<file path="config.mk">
export PLATFORM = asap7
export DESIGN_NAME = utf16_encoder_flat
export DESIGN_NICKNAME = d
export VERILOG_FILES = /design/src/rtl/utf16_encoder_if.sv /design/src/rtl/utf16_encoder.sv /design/src/flat_wrapper.sv
export SDC_FILE = /design/constraint.sdc
export NUM_CORES = 1
export LEC_CHECK = 0
export ABC_AREA = 1
export BUFFER_PORTS_ARGS = -buffer_cell BUFx2_ASAP7_75t_R
export CAP_MARGIN = 40
export CORE_ASPECT_RATIO = 1.5
export CORE_MARGIN = 0.75
export CORE_UTILIZATION = 35
export CORNER = BC
export DETAILED_ROUTE_END_ITERATION = 6
export SLEW_MARGIN = 25
export SYNTH_ARGS = -nofsm -noshare
export SYNTH_HDL_FRONTEND = slang
export SYNTH_SLANG_ARGS = --single-unit
export TNS_END_PERCENT = 50
</file>
<file path="constraint.sdc">
# times in ps, capacitances in fF
create_clock -name i_clock -period 250 [get_ports i_clock]
set_clock_uncertainty 20 [all_clocks]
set_input_delay 75 -clock i_clock [delete_from_list [all_inputs] [get_ports i_clock]]
set_output_delay 75 -clock i_clock [all_outputs]
set_load 2 [all_outputs]
</file>
<file path="src/rtl/utf16_encoder_if.sv">
// utf16_encoder_if: code point in / UTF-16 unit out handshake bundle
interface utf16_encoder_if;
  logic        allow;
  logic [20:0] code_point;
  logic        ready;
  logic [15:0] unit;
  logic        unit_valid;
  logic        unit_ack;
  logic [1:0]  status;
  modport master (output allow, code_point, unit_ack, input ready, unit, unit_valid, status);
  modport slave (input allow, code_point, unit_ack, output ready, unit, unit_valid, status);
endinterface

</file>
<file path="src/rtl/utf16_encoder.sv">
// utf16_encoder: code point -> UTF-16 units (BMP or surrogate pair); optional BOM via UTF16_ENCODER_BOM_EN
module utf16_encoder #(
  parameter bit REPLACE_INVALID = 1'b0,
  parameter bit SWAP_BYTES      = 1'b0
) (
  input logic            i_clock,
  input logic            i_reset_n,
  utf16_encoder_if.slave bus
);
  typedef enum logic [2:0] {
    S_IDLE, S_SINGLE, S_HIGH, S_LOW, S_ERR
`ifdef UTF16_ENCODER_BOM_EN
    , S_BOM
`endif
  } state_t;
  state_t      r_state, w_next, w_cls_st, w_acc_st;
  logic        r_live, r_done;
  logic [15:0] r_unit, w_cls_unit;
  logic [9:0]  r_low;
  logic [19:0] w_v;
  logic        w_bmp, w_supp, w_fin, w_ready, w_accept, w_valid;
`ifdef UTF16_ENCODER_BOM_EN
  logic        r_bom_done;
  state_t      r_pend_st;
  logic [15:0] r_pend_unit;
`endif
  always_comb begin
    w_v        = bus.code_point[19:0] - 20'h10000;
    w_bmp      = bus.code_point <= 21'h00FFFF && bus.code_point[15:11] != 5'b11011;
    w_supp     = bus.code_point >= 21'h010000 && bus.code_point <= 21'h10FFFF;
    w_cls_st   = w_bmp ? S_SINGLE : w_supp ? S_HIGH : REPLACE_INVALID ? S_SINGLE : S_ERR;
    w_cls_unit = w_bmp ? bus.code_point[15:0] : w_supp ? {6'b110110, w_v[19:10]} : 16'hFFFD;
`ifdef UTF16_ENCODER_BOM_EN
    w_acc_st   = (!r_bom_done && w_cls_st != S_ERR) ? S_BOM : w_cls_st;
`else
    w_acc_st   = w_cls_st;
`endif
    w_fin      = (r_state == S_SINGLE || r_state == S_LOW) && bus.unit_ack;
    // r_live keeps ready low until the first edge after reset release
    w_ready    = r_live && (r_state == S_IDLE || w_fin);
    w_accept   = bus.allow && w_ready;
  end
  always_ff @(posedge i_clock or negedge i_reset_n)
    if (!i_reset_n) r_state <= S_IDLE;
    else r_state <= w_next;
  always_comb begin
    w_next = r_state;
    case (r_state)
      S_IDLE, S_SINGLE, S_LOW: w_next = w_accept ? w_acc_st : w_fin ? S_IDLE : r_state;
      S_HIGH:                  w_next = bus.unit_ack ? S_LOW : S_HIGH;
`ifdef UTF16_ENCODER_BOM_EN
      S_BOM:                   w_next = bus.unit_ack ? r_pend_st : S_BOM;
`endif
      default:                 w_next = r_state;
    endcase
  end
  always_ff @(posedge i_clock or negedge i_reset_n)
    if (!i_reset_n) begin
      r_live      <= 1'b0;
      r_done      <= 1'b0;
      r_unit      <= '0;
      r_low       <= '0;
`ifdef UTF16_ENCODER_BOM_EN
      r_bom_done  <= 1'b0;
      r_pend_st   <= S_IDLE;
      r_pend_unit <= '0;
`endif
    end else begin
      r_live <= 1'b1;
      if (w_accept) begin
        r_done      <= 1'b1;
        r_low       <= w_v[9:0];
`ifdef UTF16_ENCODER_BOM_EN
        r_bom_done  <= 1'b1;
        r_pend_st   <= w_cls_st;
        r_pend_unit <= w_cls_unit;
        r_unit      <= (w_acc_st == S_BOM) ? 16'hFEFF : w_cls_unit;
`else
        r_unit      <= w_cls_unit;
`endif
      end else if (r_state == S_HIGH && bus.unit_ack) r_unit <= {6'b110111, r_low};
`ifdef UTF16_ENCODER_BOM_EN
      else if (r_state == S_BOM && bus.unit_ack) r_unit <= r_pend_unit;
`endif
    end
  always_comb begin
    w_valid        = r_state != S_IDLE && r_state != S_ERR;
    bus.unit_valid = w_valid;
    bus.ready      = w_ready;
    bus.unit       = !w_valid ? 16'h0 : SWAP_BYTES ? {r_unit[7:0], r_unit[15:8]} : r_unit;
    bus.status     = r_state == S_ERR ? 2'd3 : w_valid ? 2'd1 : r_done ? 2'd2 : 2'd0;
  end
endmodule

</file>
<file path="src/flat_wrapper.sv">
// flat-port wrapper written by rule: the top's interface ports become plain ports
module utf16_encoder_flat 
#(
  parameter bit REPLACE_INVALID = 1'b0,
  parameter bit SWAP_BYTES      = 1'b0
)
  (i_clock, i_reset_n, bus_allow, bus_code_point, bus_unit_ack, bus_ready, bus_unit, bus_unit_valid, bus_status);
  utf16_encoder_if bus_i ();
  input logic i_clock;
  input logic i_reset_n;
  input wire logic [$bits(bus_i.allow)-1:0] bus_allow;
  input wire logic [$bits(bus_i.code_point)-1:0] bus_code_point;
  input wire logic [$bits(bus_i.unit_ack)-1:0] bus_unit_ack;
  output wire logic [$bits(bus_i.ready)-1:0] bus_ready;
  output wire logic [$bits(bus_i.unit)-1:0] bus_unit;
  output wire logic [$bits(bus_i.unit_valid)-1:0] bus_unit_valid;
  output wire logic [$bits(bus_i.status)-1:0] bus_status;
  assign bus_i.allow = bus_allow;
  assign bus_i.code_point = bus_code_point;
  assign bus_i.unit_ack = bus_unit_ack;
  assign bus_ready = bus_i.ready;
  assign bus_unit = bus_i.unit;
  assign bus_unit_valid = bus_i.unit_valid;
  assign bus_status = bus_i.status;
  utf16_encoder #(.REPLACE_INVALID(REPLACE_INVALID), .SWAP_BYTES(SWAP_BYTES)) u_core (.i_clock(i_clock), .i_reset_n(i_reset_n), .bus(bus_i));
endmodule
</file>
### Word level (Yosys, flattened, before mapping)

Cells that the tools add are included.

| storage, ports and cells | value |
|---|---|
| flip-flop bits (word level) | 31 |
| input bits | 25 |
| output and inout bits | 20 |
| logic and storage cells | 45 |

| cells by class | value |
|---|---|
| add/subtract/negate cells | 1 |
| order comparisons | 3 |
| equality and inequality tests | 7 |
| multiplexer cells | 14 |
| reductions and logical operators | 15 |

Operators by type and width:

| cell | number |
|---|---|
| 16-bit 2-to-1 mux | 4 |
| 21-bit by 17-bit >= comparator with 1-bit output, second input constant | 1 |
| 21-bit by 16-bit <= comparator with 1-bit output, second input constant | 1 |
| 21-bit <= comparator, second input constant | 1 |
| 20-bit by 17-bit subtractor with 20-bit output, second input constant | 1 |
| 14-bit 2-to-1 mux | 1 |
| 3-bit 2-to-1 mux | 4 |
| 1-bit logical AND | 7 |
| 3-bit by 2-bit equality test with 1-bit output, second input constant | 2 |
| 2-bit 2-to-1 mux | 3 |
| 3-bit one-hot mux with 2 select lines | 1 |
| 5-bit inequality test, second input constant | 1 |
| 2-bit nonzero test | 2 |
| 3-bit by 1-bit equality test with 1-bit output, second input constant | 1 |
| 3-bit equality test, second input constant | 1 |
| 3-bit zero test | 1 |
| 3-bit by 1-bit inequality test with 1-bit output, second input constant | 1 |
| 3-bit inequality test, second input constant | 1 |
| 3-bit nonzero test | 1 |
| 3-bit OR reduction | 1 |
| 1-bit logical OR | 2 |
| 2-bit AND reduction | 1 |
| 1-bit 2-to-1 mux | 1 |

### Logic depth before layout (Yosys ltp)

Gate-level depths: netlist (run 1).

| depth | value |
|---|---|
| word-level depth | 8 |
| mapped depth | 9 |
| depth with buffers taken out | 9 |

### Worst setup path after synthesis (run 1)

No wires, ideal clock.

| timing path | value |
|---|---|
| kind | input to register |
| start point | input port bus_unit_ack |
| end point | register u_core.r_unit[6] |
| setup time | 15.0 ps |
| arrival | 199.4 ps |
| data required time | 215.0 ps |
| path slack | 15.6 ps |
| stages | 6 |
| path buffers | 2 |
| cells stage by stage | AND4x1 BUFx2 AOI21x1 BUFx2 AND2x2 AOI21x1 |

| on the way | value |
|---|---|
| cells in the longest elaborated chain, start to end | 5 |
| elaborated cells between the ends (all ways) | 7 |
| classes of those cells | 1 x mux; 6 x reduce/logical |

Ends and longest elaborated chain:

| item | RTL line | RTL |
|---|---|---|
| start, declared | flat_wrapper.sv:13 | `input wire logic [$bits(bus_i.unit_ack)-1:0] bus_unit_ack;` |
| 1-bit logical AND | utf16_encoder.sv:38 | `w_fin = (r_state == S_SINGLE \|\| r_state == S_LOW) && bus.unit_ack;` |
| 1-bit logical OR | utf16_encoder.sv:40 | `w_ready = r_live && (r_state == S_IDLE \|\| w_fin);` |
| 1-bit logical AND | utf16_encoder.sv:40 |  |
| 1-bit logical AND | utf16_encoder.sv:41 | `w_accept = bus.allow && w_ready;` |
| 16-bit 2-to-1 mux / 2-bit nonzero test (equally long branches) | n/a |  |
| end signal, assigned | utf16_encoder.sv:79 | `r_unit <= w_cls_unit;` |
| end signal, assigned | utf16_encoder.sv:81 | `end else if (r_state == S_HIGH && bus.unit_ack) r_unit <= {6'b110111, r_low};` |
| end, declared | utf16_encoder.sv:18 | `logic [15:0] r_unit, w_cls_unit;` |

Parallel ways exist; a longest one is shown, timed or not.
A chain may end at the register's enable or synchronous reset.

### Worst setup path in the final report (run 1)

| timing path | value |
|---|---|
| start point | register u_core.r_state[0] |
| end point | output port bus_unit[11] |

| on the way | value |
|---|---|
| cells in the longest elaborated chain, start to end | 3 |
| elaborated cells between the ends (all ways) | 4 |
| classes of those cells | 1 x eq/ne; 1 x mux; 2 x reduce/logical |

Ends and longest elaborated chain:

| item | RTL line | RTL |
|---|---|---|
| start, declared | utf16_encoder.sv:16 | `state_t r_state, w_next, w_cls_st, w_acc_st;` |
| start signal, assigned | utf16_encoder.sv:45 | `else r_state <= w_next;` |
| 3-bit inequality test / 3-bit nonzero test (equally long branches) | utf16_encoder.sv:87 | `w_valid = r_state != S_IDLE && r_state != S_ERR;` |
| 1-bit logical AND * | utf16_encoder.sv:87 |  |
| 16-bit 2-to-1 mux * | utf16_encoder.sv:90 | `bus.unit = !w_valid ? 16'h0 : SWAP_BYTES ? {r_unit[7:0], r_unit[15:8]} : r_unit;` |
| end, declared | flat_wrapper.sv:15 | `output wire logic [$bits(bus_i.unit)-1:0] bus_unit;` |

Mark *: on every way between the ends. The rest lies on a longest branch, timed or not.

==> results of run 1 <==
-- synth_stat cells, drive strengths merged --
| master | n |
|---|---|
| AND3 | 4 |
| BUF | 8 |
| AOI221 | 1 |
| OA21 | 2 |
| AO21 | 22 |
| NAND3 | 3 |
| NOR2 | 33 |
| AOI21 | 15 |
| AND2 | 11 |
| TIEHI | 1 |
| OAI21 | 12 |
| XOR2 | 1 |
| AOI22 | 6 |
| NAND2 | 19 |
| INV | 33 |
| AOI211 | 1 |
| AND4 | 1 |
| DFFASRHQN | 31 |
-- registers in the layout, indices dropped and copies added (netlist names) --
| signal | count |
|---|---|
| u_core.r_done | 1 |
| u_core.r_live | 1 |
| u_core.r_low | 10 |
| u_core.r_state | 3 |
| u_core.r_unit | 16 |
-- metrics by stage --
step | instances | hold WS, ps | util
after global routing | 379 | 20.4 | 0.487
after floorplan | 235 | 18.2 | -
after global placement | 363 | 19.4 | 0.461
final | 379 | 20.1 | 0.487
after CTS | 377 | 19.8 | 0.481
after detailed placement | 363 | 19.6 | 0.461
-- report_power, final --
part | internal, mW | switching [mW] | total [mW]
clock network | 0.0677 | 0.0617 | 0.129
registers | 0.295 | 0.0525 | 0.348
logic | 0.276 | 0.285 | 0.561
total | 0.639 | 0.399 | 1.04
-- logic make-up (layout without fill, tap and decap cells) --
logic type,after synthesis,count (layout),synth area share
XOR/XNOR,1,1,0.00583
buffers and inverters,41,107,0.0821
flip-flops,31,31,0.427
other,1,32,0.00159
AND/OR/NAND/NOR,71,71,0.245
AO/OA/AOI/OAI,59,59,0.238
-- per-layer routing --
metal  routed length (um)  global-route usage  part of all wire
M2                    197               0.128              0.36
M3                    287               0.142              0.53
M4                     33              0.0202             0.061
M5                     22              0.0257             0.041
M6                      0                   0                 0
M7                      0                   0                 0
-- area by class of cell --
cell class                      count  area [um^2]
Inverter                           33         1.50
Multi-Input combinational cell    131         13.6
Sequential cell                    31         11.8
Clock buffer                        8        0.787
Tap cell                           78         2.27
Tie cell                           32         1.40
Timing Repair Buffer               66         5.48
Fill cell                         438         38.8
-- critical path, cell delays in order, from the launching register on --
cell and delay [ps]:
DFFASRHQNx1_ASAP7_75t_R 50, AND2x4_ASAP7_75t_R 20, BUFx4f_ASAP7_75t_R 17, NOR2x1_ASAP7_75t_R 9, BUFx2_ASAP7_75t_R 17
-- worst max path at each step --
| stage | from | cells past startpoint | endpoint |
|---|---|---|---|
| 2_1_floorplan | bus_unit_ack | 6 | u_core.r_unit[6]$_DFFE_PN0P_ |
| 3_3_place_gp | bus_code_point[19] | 9 | u_core.r_unit[5]$_DFFE_PN0P_ |
| 3_5_place_dp | bus_code_point[16] | 9 | u_core.r_unit[7]$_DFFE_PN0P_ |
| 4_1_cts | u_core.r_state[0]$_DFFE_PN0P_ | 4 | bus_unit[5] |
| 5_1_grt | u_core.r_state[0]$_DFFE_PN0P_ | 4 | bus_unit[9] |
| 6_report | u_core.r_state[0]$_DFFE_PN0P_ | 4 | bus_unit[11] |
-- what timing repair did --
action / in CTS / in global routing
gates cloned: 0 / 1
setup endpoints to repair: 18 / 17
resized for setup: 2 / 9
setup buffers: 6 / 1
pin swaps: 1 / 3
hold buffers: 0 / 0
==> results.json, run 1 <==
{
  "antenna_cells_inserted": 0,
  "synth_cells": 204,
  "critical_path.endpoint_type": "output port",
  "critPathKind": "reg2out",
  "run_status": "finished, final reports clean",
  "nets": 325,
  "wl_per_cell_um": 1.43,
  "final_period_minus_worst_setup_slack_ps": 245,
  "tritoncts.num_buffers": 5,
  "finalSetupViolCount": 0,
  "post-synth-top-area-fraction": 0.427,
  "layout.cells.most_common": "BUFx2_ASAP7_75t_R",
  "p_leak_nw": 19.6,
  "die_area_um2": 108,
  "synth.yosys.seq_area_share": 0.427,
  "coreArea_um2": 75.6,
  "synth_top_cell_by_area": "DFFASRHQNx1_ASAP7_75t_R",
  "timing.reg2reg.setup_slack_ps": 25,
  "yosys.cell_types.count": 24,
  "drcViolationCount": 0,
  "final-hold-violation-count": 0,
  "layout-drive-gt1-share": 0.316,
  "finalPower_mw": 1.04,
  "cts_max_level": 2,
  "rr_endpoint": "u_core.r_unit[1]$_DFFE_PN0P_",
  "netlist_area_um2": 27.5,
  "rsz0062_at_grt": "yes",
  "critical_path.reg2reg.startpoint": "u_core.r_state[0]$_DFFE_PN0P_",
  "hold_path_endpoint": "u_core.r_done$_DFFE_PN0P_",
  "initial_core_utilization": 0.364,
  "clock-root-buffer": "BUFx2_ASAP7_75t_R",
  "cts_tree": "built",
  "layout.cells.most_common_list": "BUFx2_ASAP7_75t_R (48), INVx1_ASAP7_75t_R (32), TIEHIx1_ASAP7_75t_R (32)",
  "maxSlewHeadroom": 0.664,
  "floorplan.die.height_um": 12.4,
  "clock_path_buffers": 2,
  "finalInstanceArea_um2": 36.8,
  "globalRouteTotalUtil": 0.0648,
  "final_antenna_net_count": 0,
  "clock_sink_count": 31,
  "vias_per_cell": 5.31,
  "worst_slack_ps": 4.99,
  "area_growth_syn_to_layout_pct": 33.9,
  "die_x_um": 8.74,
  "post-route-period-util": 0.980,
  "timing.final.max_slew_violations": 0,
  "grt_first_pass_wirelength_um": 882,
  "detail_route.first_pass.iterations": 2,
  "total_via_count_in_the_routed_design": 2013,
  "whs_path_depth": 1,
  "hold_removal_path_class": "reg2reg",
  "place_area_um2": 34.9,
  "tns_ps": 0,
  "clock_pin_transition_on_the_worst_setup_and_hold_timing_paths_ps": 20,
  "io_pins": 45,
  "power_density_mw_per_mm2": 28200,
  "hp-start": "u_core.r_done$_DFFE_PN0P_",
  "worstPathArrival_ps": 150,
  "grt_start_max_net_pins": 32,
  "grt-ovfl-total": 0,
  "detail_route.iter0.violations": 17,
  "drt_wl_total_um": 541,
  "worst_pin_slew_ps": 107,
  "path_max_fanout": 5,
  "irDropWorstVdd_v": 0.00476,
  "start_kind": "register",
  "clk-insertion-delay-late_ps": 37,
  "ys_ff_latch": 31,
  "place_ws_ps": 10.8,
  "port_buffers": 44,
  "dp_wirelength_um": 422,
  "worst_ep_required_time_ps": 155,
  "worst-r2r-cell-count": 11,
  "max_freq_mhz": 4080,
  "synth.avg_cell_area_um2": 0.135,
  "via_count_of_the_first_global_routing_pass": 1989,
  "synth-warning-count": 1,
  "floorplan.rows": 39,
  "synthTopCellsByArea": "DFFASRHQNx1_ASAP7_75t_R (43%), NOR2x1_ASAP7_75t_R (9.9%), AO21x1_ASAP7_75t_R (6.7%)",
  "gpl.final_weighted_congestion": 0.487,
  "max_cap_violations": 0
}
Note: power is estimated with default switching activity, not from simulation.
==> inputs of run 2 (changes only) <==
CORE_MARGIN = 1.5   (was 0.75)
==> run 2 against run 1 <==
Global-route usage fell by 1.2 points. Sequential cell count did not move. Register-to-register slack got worse by 18 ps. Count of clock-buffer cells in the layout did not move. Sequential share of layout area fell by 0.063 points. Final cell count fell by 0.79%. Worst setup slack got worse by 4.6 ps. Utilization rose by 0.096 points. Critical path depth did not move. Largest power group unchanged.
==> results.json, run 2 (synthesis gave the netlist of run 1 again) <==
{
  "timing.reg2reg.setup_slack_ps": 7,
  "final_antenna_net_count": 0,
  "finalInstanceArea_um2": 36.9,
  "total_via_count_in_the_routed_design": 1984,
  "coreArea_um2": 75.6,
  "m4_length_um": 47,
  "hold_removal_path_class": "reg2reg",
  "clock_sink_count": 31,
  "critical_path.endpoint_type": "output port",
  "cts_max_level": 2,
  "place_area_um2": 34.7,
  "ctsHoldBuffers": 0,
  "run_status": "finished, final reports clean",
  "floorplan.die.height_um": 13.9,
  "detail_route.first_pass.iterations": 2,
  "layout.cells.most_common_list": "BUFx2_ASAP7_75t_R (33), INVx1_ASAP7_75t_R (32), TIEHIx1_ASAP7_75t_R (32)",
  "clock-root-buffer": "BUFx2_ASAP7_75t_R",
  "m3WireLength_um": 299,
  "drcViolationCount": 0,
  "post-route-period-util": 0.999,
  "worst_ep_required_time_ps": 155,
  "initial_core_utilization": 0.364,
  "max_freq_mhz": 4010,
  "nets": 322,
  "setup.worst_path.start": "u_core.r_state[0]$_DFFE_PN0P_",
  "detail_route.iter0.violations": 30,
  "grt_start_max_net_pins": 32,
  "rsz0062_at_grt": "yes",
  "start_kind": "register",
  "grt-ovfl-total": 0,
  "clk-insertion-delay-late_ps": 37,
  "clock_path_buffers": 2,
  "worstPathArrival_ps": 155,
  "power_density_mw_per_mm2": 28800,
  "via_count_of_the_first_global_routing_pass": 1988,
  "wl_per_cell_um": 1.56,
  "top_regs": "u_core.r_unit: 16 flops, u_core.r_low: 10 flops, u_core.r_state: 3 flops",
  "maxSlewHeadroom": 0.658,
  "critPathKind": "reg2out",
  "timing.final.max_slew_violations": 0,
  "worst_pin_slew_ps": 109,
  "floorplan.rows": 39,
  "die_x_um": 10.2,
  "grt_first_pass_wirelength_um": 949,
  "finalSetupViolCount": 0,
  "ff_latch_area_um2": 11.8,
  "rr_endpoint": "u_core.r_unit[1]$_DFFE_PN0P_",
  "p_leak_nw": 19.8,
  "layout.cells.most_common": "BUFx2_ASAP7_75t_R",
  "clock_pin_transition_on_the_worst_setup_and_hold_timing_paths_ps": 22,
  "most_flops_register": "u_core.r_unit",
  "irDropWorstVdd_v": 0.00652,
  "cts_tree": "built",
  "final_period_minus_worst_setup_slack_ps": 250,
  "layout-drive-gt1-share": 0.312,
  "worst-r2r-cell-count": 12,
  "fillerInstances": 434,
  "fin_hold_ws_ps": 20.3,
  "antenna_cells_inserted": 0,
  "largest_reg_flops": 16,
  "worst_slack_ps": 0.345,
  "area_growth_syn_to_layout_pct": 34.2,
  "io_pins": 45,
  "port_buffers": 44,
  "timing.critical_path.to": "bus_ready",
  "gpl.final_weighted_congestion": 0.498,
  "tritoncts.num_buffers": 5,
  "path_max_fanout": 3,
  "place_ws_ps": 11.7,
  "die_area_um2": 142,
  "max_cap_violations": 0,
  "drt_wl_total_um": 587,
  "multi_input_comb_area_um2": 13.7,
  "m2Wirelength_um": 210,
  "final-hold-violation-count": 0,
  "vias_per_cell": 5.28,
  "dp_wirelength_um": 453,
  "critical_path.reg2reg.startpoint": "u_core.r_state[0]$_DFFE_PN0P_",
  "globalRouteTotalUtil": 0.0531
}
[run 2: final cells by class]
type | instances | share of cell area
Timing Repair Buffer | 63 | 0.150
Tie cell | 32 | 0.0379
Inverter | 33 | 0.0407
Sequential cell | 31 | 0.318
Multi-Input combinational cell | 131 | 0.371
Tap cell | 78 | 0.0616
Clock buffer | 8 | 0.0201
[run 2: power by group]
group	switching [mW]	leakage (nW)	internal (mW)
clock	0.0644	0.533	0.0639
combinational	0.281	15.6	0.298
sequential	0.0616	3.71	0.295
[run 2: through the flow]
step	utilization	power [mW]	instances	TNS, ps
floorplan	-	0.721	235	0
detailed placement	0.459	0.858	360	0
CTS	0.483	1.04	375	-2.49
global route	0.488	1.11	376	-52.7
finish	0.488	1.06	376	0
global placement	0.459	0.855	360	0
[run 2: worst min-delay path by stage]
stage                         startpoint                         to  cells past startpoint
2_1_floorplan  u_core.r_done$_DFFE_PN0P_  u_core.r_done$_DFFE_PN0P_                      1
3_3_place_gp   u_core.r_done$_DFFE_PN0P_  u_core.r_done$_DFFE_PN0P_                      1
3_5_place_dp   u_core.r_done$_DFFE_PN0P_  u_core.r_done$_DFFE_PN0P_                      1
4_1_cts        u_core.r_done$_DFFE_PN0P_  u_core.r_done$_DFFE_PN0P_                      1
5_1_grt        u_core.r_done$_DFFE_PN0P_  u_core.r_done$_DFFE_PN0P_                      1
6_report       u_core.r_done$_DFFE_PN0P_  u_core.r_done$_DFFE_PN0P_                      1
[run 2: routing by layer]
metal  vias up  GRT usage  part of all wire
M7           -          0                 0
M2        1068      0.110              0.36
M4          28     0.0164             0.080
M3          90      0.110              0.51
M1         798          -                 -
M5           0     0.0224             0.051
M6           0          0                 0
[run 2: critical path, cell delays in order (launching register included)]
cell	delay, ps
DFFASRHQNx1_ASAP7_75t_R	53
BUFx6f_ASAP7_75t_R	21
NAND3x2_ASAP7_75t_R	14
AOI21x1_ASAP7_75t_R	13
BUFx3_ASAP7_75t_R	16
[run 2: repair_timing]
item                       CTS  global route
cloned                       1             0
pin swaps                    3             2
setup endpoints to repair   19            18
setup buffers                6             1
resized for setup           12            19
==> inputs of run 3 (changes only) <==
CORE_UTILIZATION = 45   (was 35)
CTS_CLUSTER_DIAMETER = 10   (was not set)
PLACE_DENSITY = 0.78   (was not set)
==> run 3 against run 2 <==
Fmax grew 1.2%. Global-route usage grew 0.62 points. Non-clock buffer count rose by 2. Die area is 17% lower. Count of clock-buffer cells in the layout fell by 1. Clock power increased by 3%. Sequential power about the same. Largest power group unchanged. Via count rose by 2.3%.
==> results.json, run 3 (synthesis gave the netlist of run 1 again) <==
{
  "power_density_mw_per_mm2": 28700,
  "gpl.final_weighted_congestion": 0.507,
  "layoutNonFillerInstCount": 369,
  "rsz0062_at_grt": "yes",
  "grt_start_max_net_pins": 32,
  "nets": 324,
  "clock_path_buffers": 2,
  "clock_pin_transition_on_the_worst_setup_and_hold_timing_paths_ps": 19,
  "ctsHoldBuffers": 0,
  "clk-insertion-delay-late_ps": 37,
  "layout.cells.most_common": "BUFx2_ASAP7_75t_R",
  "drcViolationCount": 0,
  "most_flops_register": "u_core.r_unit",
  "run_status": "finished, final reports clean",
  "worst_slack_ps": 3.33,
  "clock-root-buffer": "BUFx2_ASAP7_75t_R",
  "globalRouteTotalUtil": 0.0594,
  "port_buffers": 44,
  "die_x_um": 9.38,
  "final_period_minus_worst_setup_slack_ps": 247,
  "detail_route.iter0.violations": 12,
  "critPathKind": "reg2out",
  "total_via_count_in_the_routed_design": 2030,
  "floorplan.rows": 35,
  "grt-ovfl-total": 0,
  "detail_route.first_pass.iterations": 2,
  "m4_length_um": 39,
  "via_count_of_the_first_global_routing_pass": 1984,
  "final_antenna_net_count": 0,
  "p_leak_nw": 19.9,
  "timing.final.max_slew_violations": 0,
  "drt_wl_total_um": 548,
  "finalInstanceArea_um2": 36.7,
  "placedCellCount": 354,
  "worst_ep_required_time_ps": 155,
  "largest_reg_flops": 16,
  "place_area_um2": 34.6,
  "irDropWorstVdd_v": 0.00504,
  "maxSlewHeadroom": 0.679,
  "post-route-period-util": 0.987,
  "start_kind": "register",
  "path_max_fanout": 4,
  "critical_path.endpoint_type": "output port",
  "hold_removal_path_class": "reg2reg",
  "clock_sink_count": 31,
  "tritoncts.num_buffers": 5,
  "cts_tree": "built",
  "area_growth_syn_to_layout_pct": 33.4,
  "finalSetupViolCount": 0,
  "antenna_cells_inserted": 0,
  "tns_ps": 0,
  "place_ws_ps": 7.43,
  "m3WireLength_um": 290,
  "m2Wirelength_um": 194,
  "vias_per_cell": 5.50,
  "max_cap_violations": 0,
  "coreArea_um2": 60.2,
  "floorplan.die.height_um": 12.6,
  "initial_core_utilization": 0.457,
  "top_regs": "u_core.r_unit: 16 flops, u_core.r_low: 10 flops, u_core.r_state: 3 flops",
  "final-hold-violation-count": 0,
  "layout-drive-gt1-share": 0.314,
  "worst_pin_slew_ps": 103,
  "worstPathArrival_ps": 152,
  "max_freq_mhz": 4050,
  "wl_per_cell_um": 1.49,
  "layout.cells.most_common_list": "BUFx2_ASAP7_75t_R (40), INVx1_ASAP7_75t_R (32), TIEHIx1_ASAP7_75t_R (32)",
  "die_area_um2": 118,
  "io_pins": 45,
  "cts_max_level": 2,
  "grt_first_pass_wirelength_um": 915,
  "fillerInstances": 336,
  "dp_wirelength_um": 432,
  "fin_hold_ws_ps": 19.8
}
==> run 3: final timing paths <==
check	from	end	slack, ps	cells past startpoint
max in group asynchronous	i_reset_n	u_core.r_unit[4]$_DFFE_PN0P_	155	1
worst max register to register	u_core.r_state[0]$_DFFE_PN0P_	u_core.r_unit[9]$_DFFE_PN0P_	13	11
worst min register to register	u_core.r_done$_DFFE_PN0P_	u_core.r_done$_DFFE_PN0P_	20	1
min in group asynchronous	i_reset_n	u_core.r_low[8]$_DFFE_PN0P_	32	1
worst min-delay path	u_core.r_done$_DFFE_PN0P_	u_core.r_done$_DFFE_PN0P_	20	1
worst max-delay path	u_core.r_state[0]$_DFFE_PN0P_	bus_ready	3	5
==> run 3: final cells by class <==
| cell class | instances | area, um^2 | area share |
|---|---|---|---|
| clock buffers | 7 | 0.773 | 0.0211 |
| inverters | 33 | 1.50 | 0.0409 |
| well taps | 70 | 2.04 | 0.0556 |
| multi-input cells | 131 | 13.7 | 0.373 |
| tie cells | 32 | 1.40 | 0.0381 |
| flip-flops and latches | 31 | 11.8 | 0.320 |
| repair buffers | 65 | 5.53 | 0.151 |
==> run 3: timing repair <==
item / in CTS / in global routing
gates resized for setup: 1 / 21
setup buffers: 5 / 2
endpoints found under the setup margin: 18 / 17
cloned: 0 / 1
pin swaps: 2 / 3
==> run 3: routing by layer <==
layer / track usage / vias up / share of wire
M1: - / 801 / -
M2: 0.117 / 1107 / 0.35
M3: 0.129 / 97 / 0.53
M4: 0.0190 / 25 / 0.071
M5: 0.0220 / 0 / 0.042
M6: 0 / 0 / 0
M7: 0 / - / 0
==> run 3: metrics by stage <==
| stage | utilization | power [mW] |
|---|---|---|
| finish | 0.609 | 1.05 |
| global route | 0.609 | 1.10 |
| CTS | 0.596 | 1.01 |
| detailed placement | 0.574 | 0.857 |
| global placement | 0.574 | 0.853 |
| floorplan | - | 0.721 |
==> run 3: where the power goes <==
group / total, mW / switching, mW / internal, mW
clock network: 0.132 / 0.0606 / 0.0716
registers: 0.354 / 0.0588 / 0.296
logic: 0.566 / 0.283 / 0.284
==> run 3: worst max-delay path, stage by stage (launching register included) <==
cell	delay, ps
DFFASRHQNx1_ASAP7_75t_R	50
BUFx6f_ASAP7_75t_R	19
INVx5_ASAP7_75t_R	6
NAND3x2_ASAP7_75t_R	12
AOI21x1_ASAP7_75t_R	11
BUFx3_ASAP7_75t_R	16
